`config.mk`:
```
export PLATFORM = asap7
export DESIGN_NAME = truth_table_sequencer_flat
export DESIGN_NICKNAME = d
export VERILOG_FILES = /design/src/rtl/truth_table_sequencer_pkg.sv /design/src/rtl/truth_table_sequencer_if.sv /design/src/rtl/truth_table_sequencer_settle_timer.sv /design/src/rtl/truth_table_sequencer.sv /design/src/flat_wrapper.sv
export SDC_FILE = /design/constraint.sdc
export NUM_CORES = 1
export LEC_CHECK = 0
export BUFFER_PORTS_ARGS = -buffer_cell BUFx4_ASAP7_75t_R
export CAP_MARGIN = 20
export CORE_MARGIN = 1
export CORE_UTILIZATION = 50
export CORNER = BC
export DETAILED_ROUTE_END_ITERATION = 8
export HOLD_SLACK_MARGIN = 2.0
export PLACE_DENSITY = 0.77
export SLEW_MARGIN = 20
export SYNTH_ARGS = -nofsm -noshare
export SYNTH_HDL_FRONTEND = slang
export SYNTH_SLANG_ARGS = --single-unit
```
`constraint.sdc`:
```
# times in ps, capacitances in fF
create_clock -name clk -period 170 [get_ports clk]
set_input_delay 17 -clock clk [delete_from_list [all_inputs] [get_ports clk]]
set_output_delay 17 -clock clk [all_outputs]
set_load 5 [all_outputs]
```
`src/rtl/truth_table_sequencer_pkg.sv`:
```
// truth_table_seq_pkg: shared state encoding and vector-count helper for the truth-table sequencer.
package truth_table_seq_pkg;
  typedef enum logic [1:0] {IDLE, WAIT, SAMPLE, DONE} state_t;
  function automatic int vec_count(input int n);
    return 1 << n;
  endfunction
endpackage

```
`src/rtl/truth_table_sequencer_if.sv`:
```
// truth_table_sequencer_if: host-side request/result bundle; master = host, slave = sequencer.
interface truth_table_sequencer_if
  import truth_table_seq_pkg::*;
#(
  parameter int N_IN  = 2,
  parameter int N_OUT = 2
);
  localparam int V = vec_count(N_IN);
  logic                 start;
  logic [N_OUT*V-1:0]   exp_table;
  logic                 busy;
  logic                 done;
  logic                 pass;
  logic [V-1:0]         fail_vec;
  logic [N_IN-1:0]      first_fail;
  logic [N_OUT*V-1:0]   captured;
  modport master (output start, exp_table, input busy, done, pass, fail_vec, first_fail, captured);
  modport slave  (input start, exp_table, output busy, done, pass, fail_vec, first_fail, captured);
endinterface

```
`src/rtl/truth_table_sequencer_settle_timer.sv`:
```
// seq_settle_timer: loadable down-counter holding each vector for SETTLE cycles; zero flags expiry.
module seq_settle_timer #(
  parameter int SETTLE = 1
) (
  input  logic clk,
  input  logic rst_n,
  input  logic load,
  input  logic dec,
  output logic zero
);
  localparam int W = $clog2(SETTLE + 1);
  logic [W-1:0] cnt;
  assign zero = cnt == '0;
  always_ff @(posedge clk or negedge rst_n) begin
    if (!rst_n) cnt <= '0;
    else if (load) cnt <= W'(SETTLE - 1);
    else if (dec && !zero) cnt <= cnt - W'(1);
  end
endmodule

```
`src/rtl/truth_table_sequencer.sv`:
```
// truth_table_sequencer: clocked exhaustive sweep of a logic unit against an expected truth table.
// Define SEQ_STOP_ON_FAIL_EN to end the sweep at the first mismatching vector.
module truth_table_sequencer
  import truth_table_seq_pkg::*;
#(
  parameter int N_IN   = 2,
  parameter int N_OUT  = 2,
  parameter int SETTLE = 1
) (
  input  logic                 clk,
  input  logic                 rst_n,
  truth_table_sequencer_if.slave host,
  output logic [N_IN-1:0]      dut_in,
  input  logic [N_OUT-1:0]     dut_out
);
  localparam int V = vec_count(N_IN);
  state_t               state, state_nx;
  logic [N_IN:0]        idx;
  logic [N_OUT*V-1:0]   exp_q;
  logic [N_OUT*V-1:0]   captured;
  logic [V-1:0]         fail_vec;
  logic [N_IN-1:0]      first_fail;
  logic                 pass;
  logic                 tmr_load, tmr_zero, mismatch, last, stop;
  logic [N_IN-1:0]      i_lo;
  assign i_lo     = idx[N_IN-1:0];
  assign mismatch = dut_out != exp_q[int'(i_lo)*N_OUT +: N_OUT];
  assign last     = idx == (N_IN+1)'(V - 1);
`ifdef SEQ_STOP_ON_FAIL_EN
  assign stop = last || mismatch;
`else
  assign stop = last;
`endif
  assign host.busy       = state != IDLE;
  assign host.done       = state == DONE;
  assign host.pass       = pass;
  assign host.fail_vec   = fail_vec;
  assign host.first_fail = first_fail;
  assign host.captured   = captured;
  seq_settle_timer #(.SETTLE(SETTLE)) u_timer (
    .clk  (clk),
    .rst_n(rst_n),
    .load (tmr_load),
    .dec  (state == WAIT),
    .zero (tmr_zero)
  );
  always_comb begin
    state_nx = state;
    tmr_load = 1'b0;
    case (state)
      IDLE: begin
        state_nx = host.start ? WAIT : IDLE;
        tmr_load = host.start;
      end
      WAIT:   state_nx = tmr_zero ? SAMPLE : WAIT;
      SAMPLE: begin
        state_nx = stop ? DONE : WAIT;
        tmr_load = !stop;
      end
      default: state_nx = IDLE;
    endcase
  end
  always_ff @(posedge clk or negedge rst_n) begin
    if (!rst_n) state <= IDLE;
    else state <= state_nx;
  end
  // pass is resolved on the edge into DONE so it already reflects the final sample while done is high
  always_ff @(posedge clk or negedge rst_n) begin
    if (!rst_n) begin
      idx        <= '0;
      exp_q      <= '0;
      captured   <= '0;
      fail_vec   <= '0;
      first_fail <= '0;
      pass       <= 1'b0;
      dut_in     <= '0;
    end else if (state == IDLE && host.start) begin
      idx        <= '0;
      exp_q      <= host.exp_table;
      captured   <= '0;
      fail_vec   <= '0;
      first_fail <= '0;
      pass       <= 1'b0;
      dut_in     <= '0;
    end else if (state == SAMPLE) begin
      captured[int'(i_lo)*N_OUT +: N_OUT] <= dut_out;
      if (mismatch) fail_vec[i_lo] <= 1'b1;
      if (mismatch && !(|fail_vec)) first_fail <= i_lo;
      if (stop) pass <= !(|fail_vec || mismatch);
      else begin
        idx    <= idx + (N_IN+1)'(1);
        dut_in <= i_lo + N_IN'(1);
      end
    end
  end
endmodule

```
`src/flat_wrapper.sv`:
```
// flat-port wrapper written by rule: the top's interface ports become plain ports
module truth_table_sequencer_flat import truth_table_seq_pkg::*;
#(
  parameter int N_IN   = 2,
  parameter int N_OUT  = 2,
  parameter int SETTLE = 1
)
  (clk, rst_n, dut_in, dut_out, host_start, host_exp_table, host_busy, host_done, host_pass, host_fail_vec, host_first_fail, host_captured);
  truth_table_sequencer_if #(.N_IN(N_IN), .N_OUT(N_OUT)) host_i ();
  input  logic clk;
  input  logic rst_n;
  output logic [N_IN-1:0] dut_in;
  input  logic [N_OUT-1:0] dut_out;
  input wire logic [$bits(host_i.start)-1:0] host_start;
  input wire logic [$bits(host_i.exp_table)-1:0] host_exp_table;
  output wire logic [$bits(host_i.busy)-1:0] host_busy;
  output wire logic [$bits(host_i.done)-1:0] host_done;
  output wire logic [$bits(host_i.pass)-1:0] host_pass;
  output wire logic [$bits(host_i.fail_vec)-1:0] host_fail_vec;
  output wire logic [$bits(host_i.first_fail)-1:0] host_first_fail;
  output wire logic [$bits(host_i.captured)-1:0] host_captured;
  assign host_i.start = host_start;
  assign host_i.exp_table = host_exp_table;
  assign host_busy = host_i.busy;
  assign host_done = host_i.done;
  assign host_pass = host_i.pass;
  assign host_fail_vec = host_i.fail_vec;
  assign host_first_fail = host_i.first_fail;
  assign host_captured = host_i.captured;
  truth_table_sequencer #(.N_IN(N_IN), .N_OUT(N_OUT), .SETTLE(SETTLE)) u_core (.clk(clk), .rst_n(rst_n), .host(host_i), .dut_in(dut_in), .dut_out(dut_out));
endmodule
```
==> results of run 1 <==
## worst max-delay path, cell delays in order, from the launching register on
cell	delay, ps
DFFASRHQNx1	59
AND2x2	23
AO21x1	18
XOR2x2	20
AND3x4	19
OR4x1	26
AO33x2	28
## sequential cells by signal, indices dropped and copies added, names as in the netlist
register and flops:
u_core.state 2, u_core.host.captured 8, u_core.idx 3, u_core.host.first_fail 2, u_core.exp_q 8, u_core.u_timer.cnt 1
u_core.host.fail_vec 4, u_core.host.pass 1
## per-layer routing
| layer | up-vias | GRT usage [%] | wire length [um] |
|---|---|---|---|
| M7 | - | 0 | 0 |
| M6 | 0 | 0 | 0 |
| M5 | 0 | 2.88 | 14 |
| M4 | 18 | 4.05 | 45 |
| M3 | 94 | 18.1 | 218 |
| M2 | 878 | 14.9 | 136 |
| M1 | 640 | - | - |
## power breakdown
| part | switching [uW] | internal, uW |
|---|---|---|
| Combinational | 445 | 523 |
| Clock | 81.5 | 73.2 |
| Sequential | 72.8 | 369 |
| Total | 600 | 965 |
## through the flow
step,cells,cell area [um^2]
finish,286,30.4
global placement,260,28.1
detailed placement,260,28.1
global route,286,30.4
CTS,286,30.3
floorplan,173,22.6
## cells by family (layout without fill, tap and decap cells)
logic type / after synthesis / count (layout) / synth area share, %
other: 1 / 29 / 0.206
AOI/OAI and AO/OA: 39 / 39 / 19.3
buffers and inverters: 31 / 98 / 8.25
and+or+nand+nor: 41 / 41 / 17.3
DFF: 29 / 29 / 51.9
xor gates and xnor gates: 4 / 4 / 3.03
## cell usage after synthesis (all sizes together)
| cell | number | area (um^2) |
|---|---|---|
| AO32 | 4 | 0.467 |
| NOR2 | 12 | 1.05 |
| OR2 | 2 | 0.175 |
| AO22 | 1 | 0.131 |
| XOR2 | 4 | 0.642 |
| AO21 | 18 | 1.57 |
| AND3 | 5 | 0.467 |
| OAI21 | 1 | 0.117 |
| OA211 | 9 | 1.05 |
| INV | 22 | 0.977 |
| TIEHI | 1 | 0.0437 |
| OR4 | 1 | 0.102 |
| NAND2 | 10 | 0.875 |
| BUF | 9 | 0.773 |
| OAI22 | 2 | 0.292 |
| DFFASRHQN | 29 | 11.0 |
| AND4 | 3 | 0.306 |
| OR3 | 3 | 0.262 |
| AOI21 | 1 | 0.117 |
| AND2 | 5 | 0.437 |
| OA21 | 2 | 0.204 |
| AO33 | 1 | 0.146 |
## layout make-up
cell class                      instances  area, um^2
Inverter                               22       0.977
Tie cell                               29        1.27
Tap cell                               46        1.34
Clock buffer                            7       0.612
Timing Repair Buffer                   69        6.59
Multi-Input combinational cell         84        8.66
Fill cell                             194        9.80
Sequential cell                        29        11.0
## final timing paths
| path | startpoint | cells after the start | to |
|---|---|---|---|
| worst max-delay path | u_core.idx[1] | 6 | u_core.host.first_fail[0] |
| worst min-delay path | rst_n | 3 | u_core.exp_q[6] |
| worst max register to register | u_core.idx[1] | 6 | u_core.host.first_fail[0] |
| worst min register to register | u_core.host.fail_vec[0] | 1 | u_core.host.fail_vec[0] |
| max in group asynchronous | rst_n | 4 | u_core.host.pass |
| min in group clk | dut_out[0] | 2 | u_core.host.captured[2] |
## repair_timing
item	4_1_cts	5_1_grt
setup endpoints to repair	10	16
endpoints found under the hold margin	38	0
gates resized for setup	6	2
setup buffers	7	1
pin swaps	7	5
hold buffers	12	0
cloned	0	0
==> impl_results.md, run 1 <==
- First DRT Iteration DRCs: 21
- CTS root buffer: BUFx2
- Via-to-Cell Ratio: 5.70
- Worst setup EP type: flop
- Tot Pwr: 1560 uW
- Worst Path Max Fanout: 6
- Setup slack after layout: -26.2 ps
- Largest net degree at the start of global routing: 19
- Pre-Repair DR Iteration Count: 4
- Worst reg-to-reg setup slack: -26 ps
- Arr. time, crit path: 229 ps
- Die width: 8.51 um
- WL final: 414 um
- Post-route setup TNS: -166 ps
- Hold crit path type: in2async
- Drt wl/cell: 1.45 um
- Commonest non-fill, non-tap cell in the layout: BUFx4
- Clock slew at reported path FFs: 18 ps
- RSZ-0062 raised after global routing: true
- Leakage: 0.0159 uW
- Hold Slack: 2.94 ps
- Max_cap viols: 0
- Fmax: 5100 MHz
- TritonCTS Buffers: 5
- Die height: 8.51 um
- Core ar.: 40.2 um^2
- Io pins: 32
- Max VDD drop: 15.4 mV
- Clock Path Buffers: 2
- Clock insertion delay at the later pin of the skew report: 36 ps
- Syn_area_per_cell: 0.146 um^2
- Synth Instances: 145
- Yosys warnings: 1
- GRT Total Usage: 8.18%
- Slew margin rel.: 81.3%
- Sequential area share after synthesis: 51.9%
- Starting Density: 52.7%
- Clock skew: 2.59 ps
- Pwr dens: 51,400 mW/mm^2
- GR Overflow Total: 0
- Most frequent cells in the layout: 30 x BUFx4, 29 x DFFASRHQNx1, 29 x TIEHIx1
- Antenna Nets Post-Route: 0
- Via count: 1,630
- Setup violations, final: 10
- Least-Margin Pin Slew: 59.8 ps
- H-tree levels: 2
- CP required: 202 ps
- Post-synth cell types: 26
- Post-layout min period: 196 ps
- RD Place Congestion: 0.488
- Hpwl dp: 314 um
- Period utilization: 115%
- Vias in the first global route: 1,665
- Final core utilization: 75.7%
- First-pass GRT wire length: 716 um
- Std cell rows: 23
- #FFs+latches synth: 29
- PortBufs: 31
- Post-place setup slack: -26.3 ps
- Synth Cell Area: 21.2 um^2
- Fin nets: 253
- Die footprint: 72.4 um^2
- Slew Limit Fails: 0
- Final Hold Viols: 0
- TritonCTS clock tree: built
- Synth-to-Final Area Change: 43.6%
- Status: finished with violations
- Layout cell share with drive strength beyond 1: 43.8%
- Residual DRC count: 0
- Startpoint types: flop
- CTS sink cnt: 29
- Diodes inserted: 0
- Failing checks: setup timing
- WS Path Type: reg2reg
No activity file was read; power rests on OpenSTA's default activity.
==> run 2, diff against run 1 <==
- GPL_TIMING_DRIVEN: unset -> 0
==> run 2 against run 1 <==
Effect of this change: the flow still finishes with violations (setup timing); setup slack lost 4.1 ps; total power down 5.3%; count of clock-buffer cells in the layout stayed put; register-to-register slack got worse by 4 ps; worst hold slack improved by 6.3 ps; critical path depth increased by 1; sequential power shrank 2%; highest routed layer unchanged.
==> impl_results.md, run 2 (same netlist as run 1, synthesis figures left out) <==
- Clock insertion delay at the later pin of the skew report: 36 ps
- CTS sink cnt: 29
- Most frequent cells in the layout: 31 x BUFx4, 29 x DFFASRHQNx1, 29 x TIEHIx1
- TritonCTS Buffers: 5
- H-tree levels: 2
- Via-to-Cell Ratio: 5.79
- Core ar.: 40.2 um^2
- Clock slew at reported path FFs: 19 ps
- Final std cell area, no fill: 29.3 um^2
- CP required: 201 ps
- Critical path origin: u_core.idx[1]
- Residual DRC count: 0
- Setup slack after layout: -30.3 ps
- Arr. time, crit path: 232 ps
- Hpwl dp: 309 um
- Reg2reg start: u_core.idx[1]
- R2R depth: 7
- Top Registers: u_core.exp_q (8), u_core.host.captured (8), u_core.host.fail_vec (4)
- Failing checks: setup timing
- Starting Density: 52.7%
- PortBufs: 31
- Diodes inserted: 0
- Post-layout min period: 200 ps
- GR Overflow Total: 0
- Setup violations, final: 7
- Layout cell share with drive strength beyond 1: 40.3%
- WL final: 420 um
- Pre-Repair DR Iteration Count: 2
- Finished Layout Cells: 277
- Max_cap viols: 0
- Die height: 8.51 um
- FF/Latch Area: 11.0 um^2
- Worst setup EP type: flop
- GRT Total Usage: 8.11%
- Synth-to-Final Area Change: 38.4%
- Pwr dens: 50,500 mW/mm^2
- Drt wl/cell: 1.52 um
- Max VDD drop: 15.2 mV
- Die width: 8.51 um
- Vias in the first global route: 1,566
- Worst hold path startpoint: host_exp_table[7]
- Slew Limit Fails: 0
- Placed cell area: 27.1 um^2
- Multi-input logic area: 8.57 um^2
- RD Place Congestion: 0.477
- Post-place setup slack: -30.0 ps
- Placed instance count: 250
- Die footprint: 72.4 um^2
- Clock Path Buffers: 2
- Startpoint types: flop
- Fin nets: 244
- Commonest non-fill, non-tap cell in the layout: BUFx4
- Least-Margin Pin Slew: 61.1 ps
- Leakage: 0.0146 uW
- Fill cell count: 207
- Hold EP: u_core.exp_q[7]
- Io pins: 32
- Worst Path Max Fanout: 7
- First DRT Iteration DRCs: 11
- Reg2reg end: u_core.host.first_fail[0]
- Worst reg-to-reg setup slack: -30 ps
- Final Hold Viols: 0
- Std cell rows: 23
- Clock skew: 2.44 ps
- RSZ-0062 raised after global routing: true
- CTS root buffer: BUFx2
- CP Cell Sequence: BUFx6f -> AND2x4 -> AO21x1 -> XOR2x2 -> AND3x4 -> OR4x1 -> AO33x2
- Crit-path max cell delay: 50 ps
- Crit path max-delay cell type: DFFASRHQNx1
- Fmax: 4990 MHz
- Tot Pwr: 1480 uW
- Slew margin rel.: 80.9%
- Status: finished with violations
- Period utilization: 118%
- Antenna Nets Post-Route: 0
- Cells on Worst Hold Path: 3
- Via count: 1,603
- Largest net degree at the start of global routing: 20
- WS Path Type: reg2reg
- Hold crit path type: in2reg
- TritonCTS clock tree: built
- First-pass GRT wire length: 705 um
- Post-route setup TNS: -183 ps
==> run 2: cell types whose count changed in the layout (fill, tap and decap cells not counted), sizes merged <==
cell,change
BUF,-9
==> run 2: worst max-delay path: cells and delay by family (launching register included) <==
family / cells / cell delay (ps)
and+or+nand+nor: 3 / 61
xor gates and xnor gates: 1 / 20
DFF: 1 / 50
AOI/OAI and AO/OA: 2 / 44
buffers and inverters: 1 / 20
==> run 2: per-layer routing <==
metal	vias to the layer above	wire [um]	GRT usage [%]
M1	622	-	-
M2	866	142	16.4
M3	93	216	16.9
M4	22	45	3.81
M5	0	16	2.63
M6	0	0	0
M7	-	0	0
==> run 2: how the worst max path moves through the flow <==
stage / to / cells past startpoint
final: u_core.host.first_fail[0] / 7
after global routing: u_core.host.first_fail[0] / 7
after CTS: u_core.host.first_fail[0] / 7
after detailed placement: u_core.host.pass / 7
after global placement: u_core.host.pass / 7
after floorplan: u_core.host.first_fail[0] / 7
==> run 2: what timing repair did <==
action | CTS | global route
setup buffers | 6 | 1
hold buffers | 13 | 0
setup endpoints to repair | 18 | 8
pin swaps | 3 | 0
endpoints found under the hold margin | 38 | 0
resized for setup | 0 | 1
==> run 2: cell type report <==
cell class | count | area share (%)
Inverter | 22 | 3.33
Clock buffer | 7 | 2.09
Sequential cell | 29 | 37.5
Tap cell | 46 | 4.57
Multi-Input combinational cell | 84 | 29.2
Tie cell | 29 | 4.32
Timing Repair Buffer | 51 | 16.3
Buffer | 9 | 2.73
==> run 2: per-stage QoR <==
stage	hold slack, ps	utilization (%)
after floorplan	0.0965	-
after global placement	27.4	67.3
after detailed placement	27.4	67.3
after CTS	8.38	72.6
after global routing	6.69	72.9
final	9.23	72.9
==> run 2: where the power goes <==
group	internal, uW	leakage [uW]	total (uW)	switching [uW]
registers	369	0.00314	434	65.7
logic	460	0.0110	893	434
clock network	73.2	0.000413	154	81.1
total	901	0.0146	1480	581
==> run 3, diff against run 2 <==
- CORE_UTILIZATION: 50 -> 30
- GPL_TIMING_DRIVEN: 0 -> unset
- PLACE_DENSITY: 0.77 -> unset
==> run 3 against run 2 <==
Effect of this change: the run still ends with setup timing unresolved; clock power about the same; setup slack improved by 3.4 ps; design area increased by 2.7%; first-iteration DRC count increased to 3.1 times the previous value; critical path type unchanged; highest routed layer unchanged.
==> impl_results.md, run 3 (same netlist as run 1, synthesis figures left out) <==
- Status: finished with violations
- First-pass GRT wire length: 679 um
- Post-route setup TNS: -152 ps
- Post-place setup slack: -26.2 ps
- Pwr dens: 50,000 mW/mm^2
- Largest net degree at the start of global routing: 19
- Arr. time, crit path: 229 ps
- Std cell rows: 30
- Register share of total power: 29.0%
- Diodes inserted: 0
- Clock share of power: 10.4%
- Core ar.: 67.8 um^2
- Comb pwr share: 60.6%
- Via count: 1,543
- First DRT Iteration DRCs: 34
- Starting Density: 31.3%
- Pre-Repair DR Iteration Count: 3
- Hold Slack: 7.41 ps
- WL M2: 165 um
- Power Internal: 928 uW
- GRT Total Usage: 4.95%
- Worst setup EP type: flop
- Slew Limit Fails: 0
- Final std cell area, no fill: 30.2 um^2
- Via-to-Cell Ratio: 5.27
- Placed cell area: 28.1 um^2
- Least-Margin Pin Slew: 44.8 ps
- Finished Layout Cells: 293
- Die footprint: 108 um^2
- Top Registers: u_core.exp_q (8), u_core.host.captured (8), u_core.host.fail_vec (4)
- Worst Path Max Fanout: 7
- CTS sink cnt: 29
- Drt wl/cell: 1.43 um
- Max VDD drop: 7.93 mV
- Fill cell count: 378
- H-tree levels: 2
- Residual DRC count: 0
- TritonCTS clock tree: built
- Clock slew at reported path FFs: 19 ps
- Die height: 10.4 um
- Post-layout min period: 197 ps
- Hpwl dp: 314 um
- Leakage: 0.0151 uW
- CTS root buffer: BUFx2
- Psw: 580 uW
- Fin nets: 246
- GR Overflow Total: 0
- RSZ-0062 raised after global routing: true
- M3 WL post-DR: 195 um
- Antenna Nets Post-Route: 0
- Max_cap viols: 0
- Setup violations, final: 7
- Fmax: 5080 MHz
- RD Place Congestion: 0.505
- Startpoint types: flop
- Sw Share: 38.5%
- Clock Path Buffers: 2
- Final Hold Viols: 0
- Crit path max-delay cell type: DFFASRHQNx1
- CP Cell Sequence: AND2x4 -> AO21x1 -> XOR2x2 -> AND3x4 -> OR4x1 -> AO33x2
- Setup slack after layout: -26.8 ps
- Clock skew: 2.64 ps
- TritonCTS Buffers: 5
- Die width: 10.4 um
- WS Path Type: reg2reg
- Failing checks: setup timing
- Placed instance count: 270
- Commonest non-fill, non-tap cell in the layout: BUFx4
- Io pins: 32
- Vias in the first global route: 1,471
- Slew margin rel.: 86.0%
- PortBufs: 31
- CP required: 202 ps
- M4 wire len: 41 um
- WL final: 418 um
- Hold crit path type: in2async
- Layout cell share with drive strength beyond 1: 41.6%
- Period utilization: 116%
- Most frequent cells in the layout: 30 x BUFx4, 29 x DFFASRHQNx1, 29 x TIEHIx1
- Synth-to-Final Area Change: 42.2%
- Clock insertion delay at the later pin of the skew report: 36 ps
- Crit-path max cell delay: 60 ps
[run 3: area by class of cell]
class	instances	area (um^2)	share of cell area [%]
clock buffer	7	0.612	2.03
inverter	22	0.977	3.24
multi-input combinational	84	8.60	28.5
sequential	29	11.0	36.5
tap	60	1.75	5.80
tie	29	1.27	4.21
timing repair buffer	62	5.95	19.7
[run 3: per-layer routing]
layer / track usage [%] / share of wire [%]
M2: 10.7 / 39
M4: 2.55 / 9.8
M3: 9.32 / 47
M7: 0 / 0
M6: 0 / 0
M5: 1.81 / 3.6
[run 3: what timing repair did]
action	in CTS	in global routing
hold buffers	12	0
gates resized for setup	3	4
setup endpoints to repair	10	10
pin swaps	5	3
hold endpoints to repair	38	0
setup buffers	3	3
[run 3: worst max-delay path: cells and delay by family (launching register included)]
| kind | cells | cell delay, ps |
|---|---|---|
| and+or+nand+nor | 3 | 68 |
| DFF | 1 | 60 |
| AOI/OAI and AO/OA | 2 | 44 |
| xor gates and xnor gates | 1 | 20 |
[run 3: final timing paths]
kind                                          from                        end  slack (ps)  cells past startpoint
max                                  u_core.idx[1]  u_core.host.first_fail[0]         -27                      6
min                                          rst_n    u_core.host.fail_vec[3]           7                      3
max reg2reg                          u_core.idx[1]  u_core.host.first_fail[0]         -27                      6
min reg2reg                u_core.host.fail_vec[0]    u_core.host.fail_vec[0]          41                      1
max in group asynchronous                    rst_n            u_core.state[0]         121                      4
min in group clk                 host_exp_table[5]            u_core.exp_q[5]           8                      3
[run 3: power by group through the flow]
stage,clock network (uW),logic (uW),registers [uW]
2_1_floorplan,0,642,442
3_3_place_gp,0,856,457
3_5_place_dp,0,860,456
4_1_cts,158,912,439
5_1_grt,165,952,444
6_report,157,914,437
[run 3: through the flow]
| stage | total power (uW) | utilization [%] |
|---|---|---|
| 4_1_cts | 1510 | 44.2 |
| 3_5_place_dp | 1320 | 41.4 |
| 5_1_grt | 1560 | 44.5 |
| 6_report | 1510 | 44.5 |
| 3_3_place_gp | 1310 | 41.4 |
| 2_1_floorplan | 1080 | - |
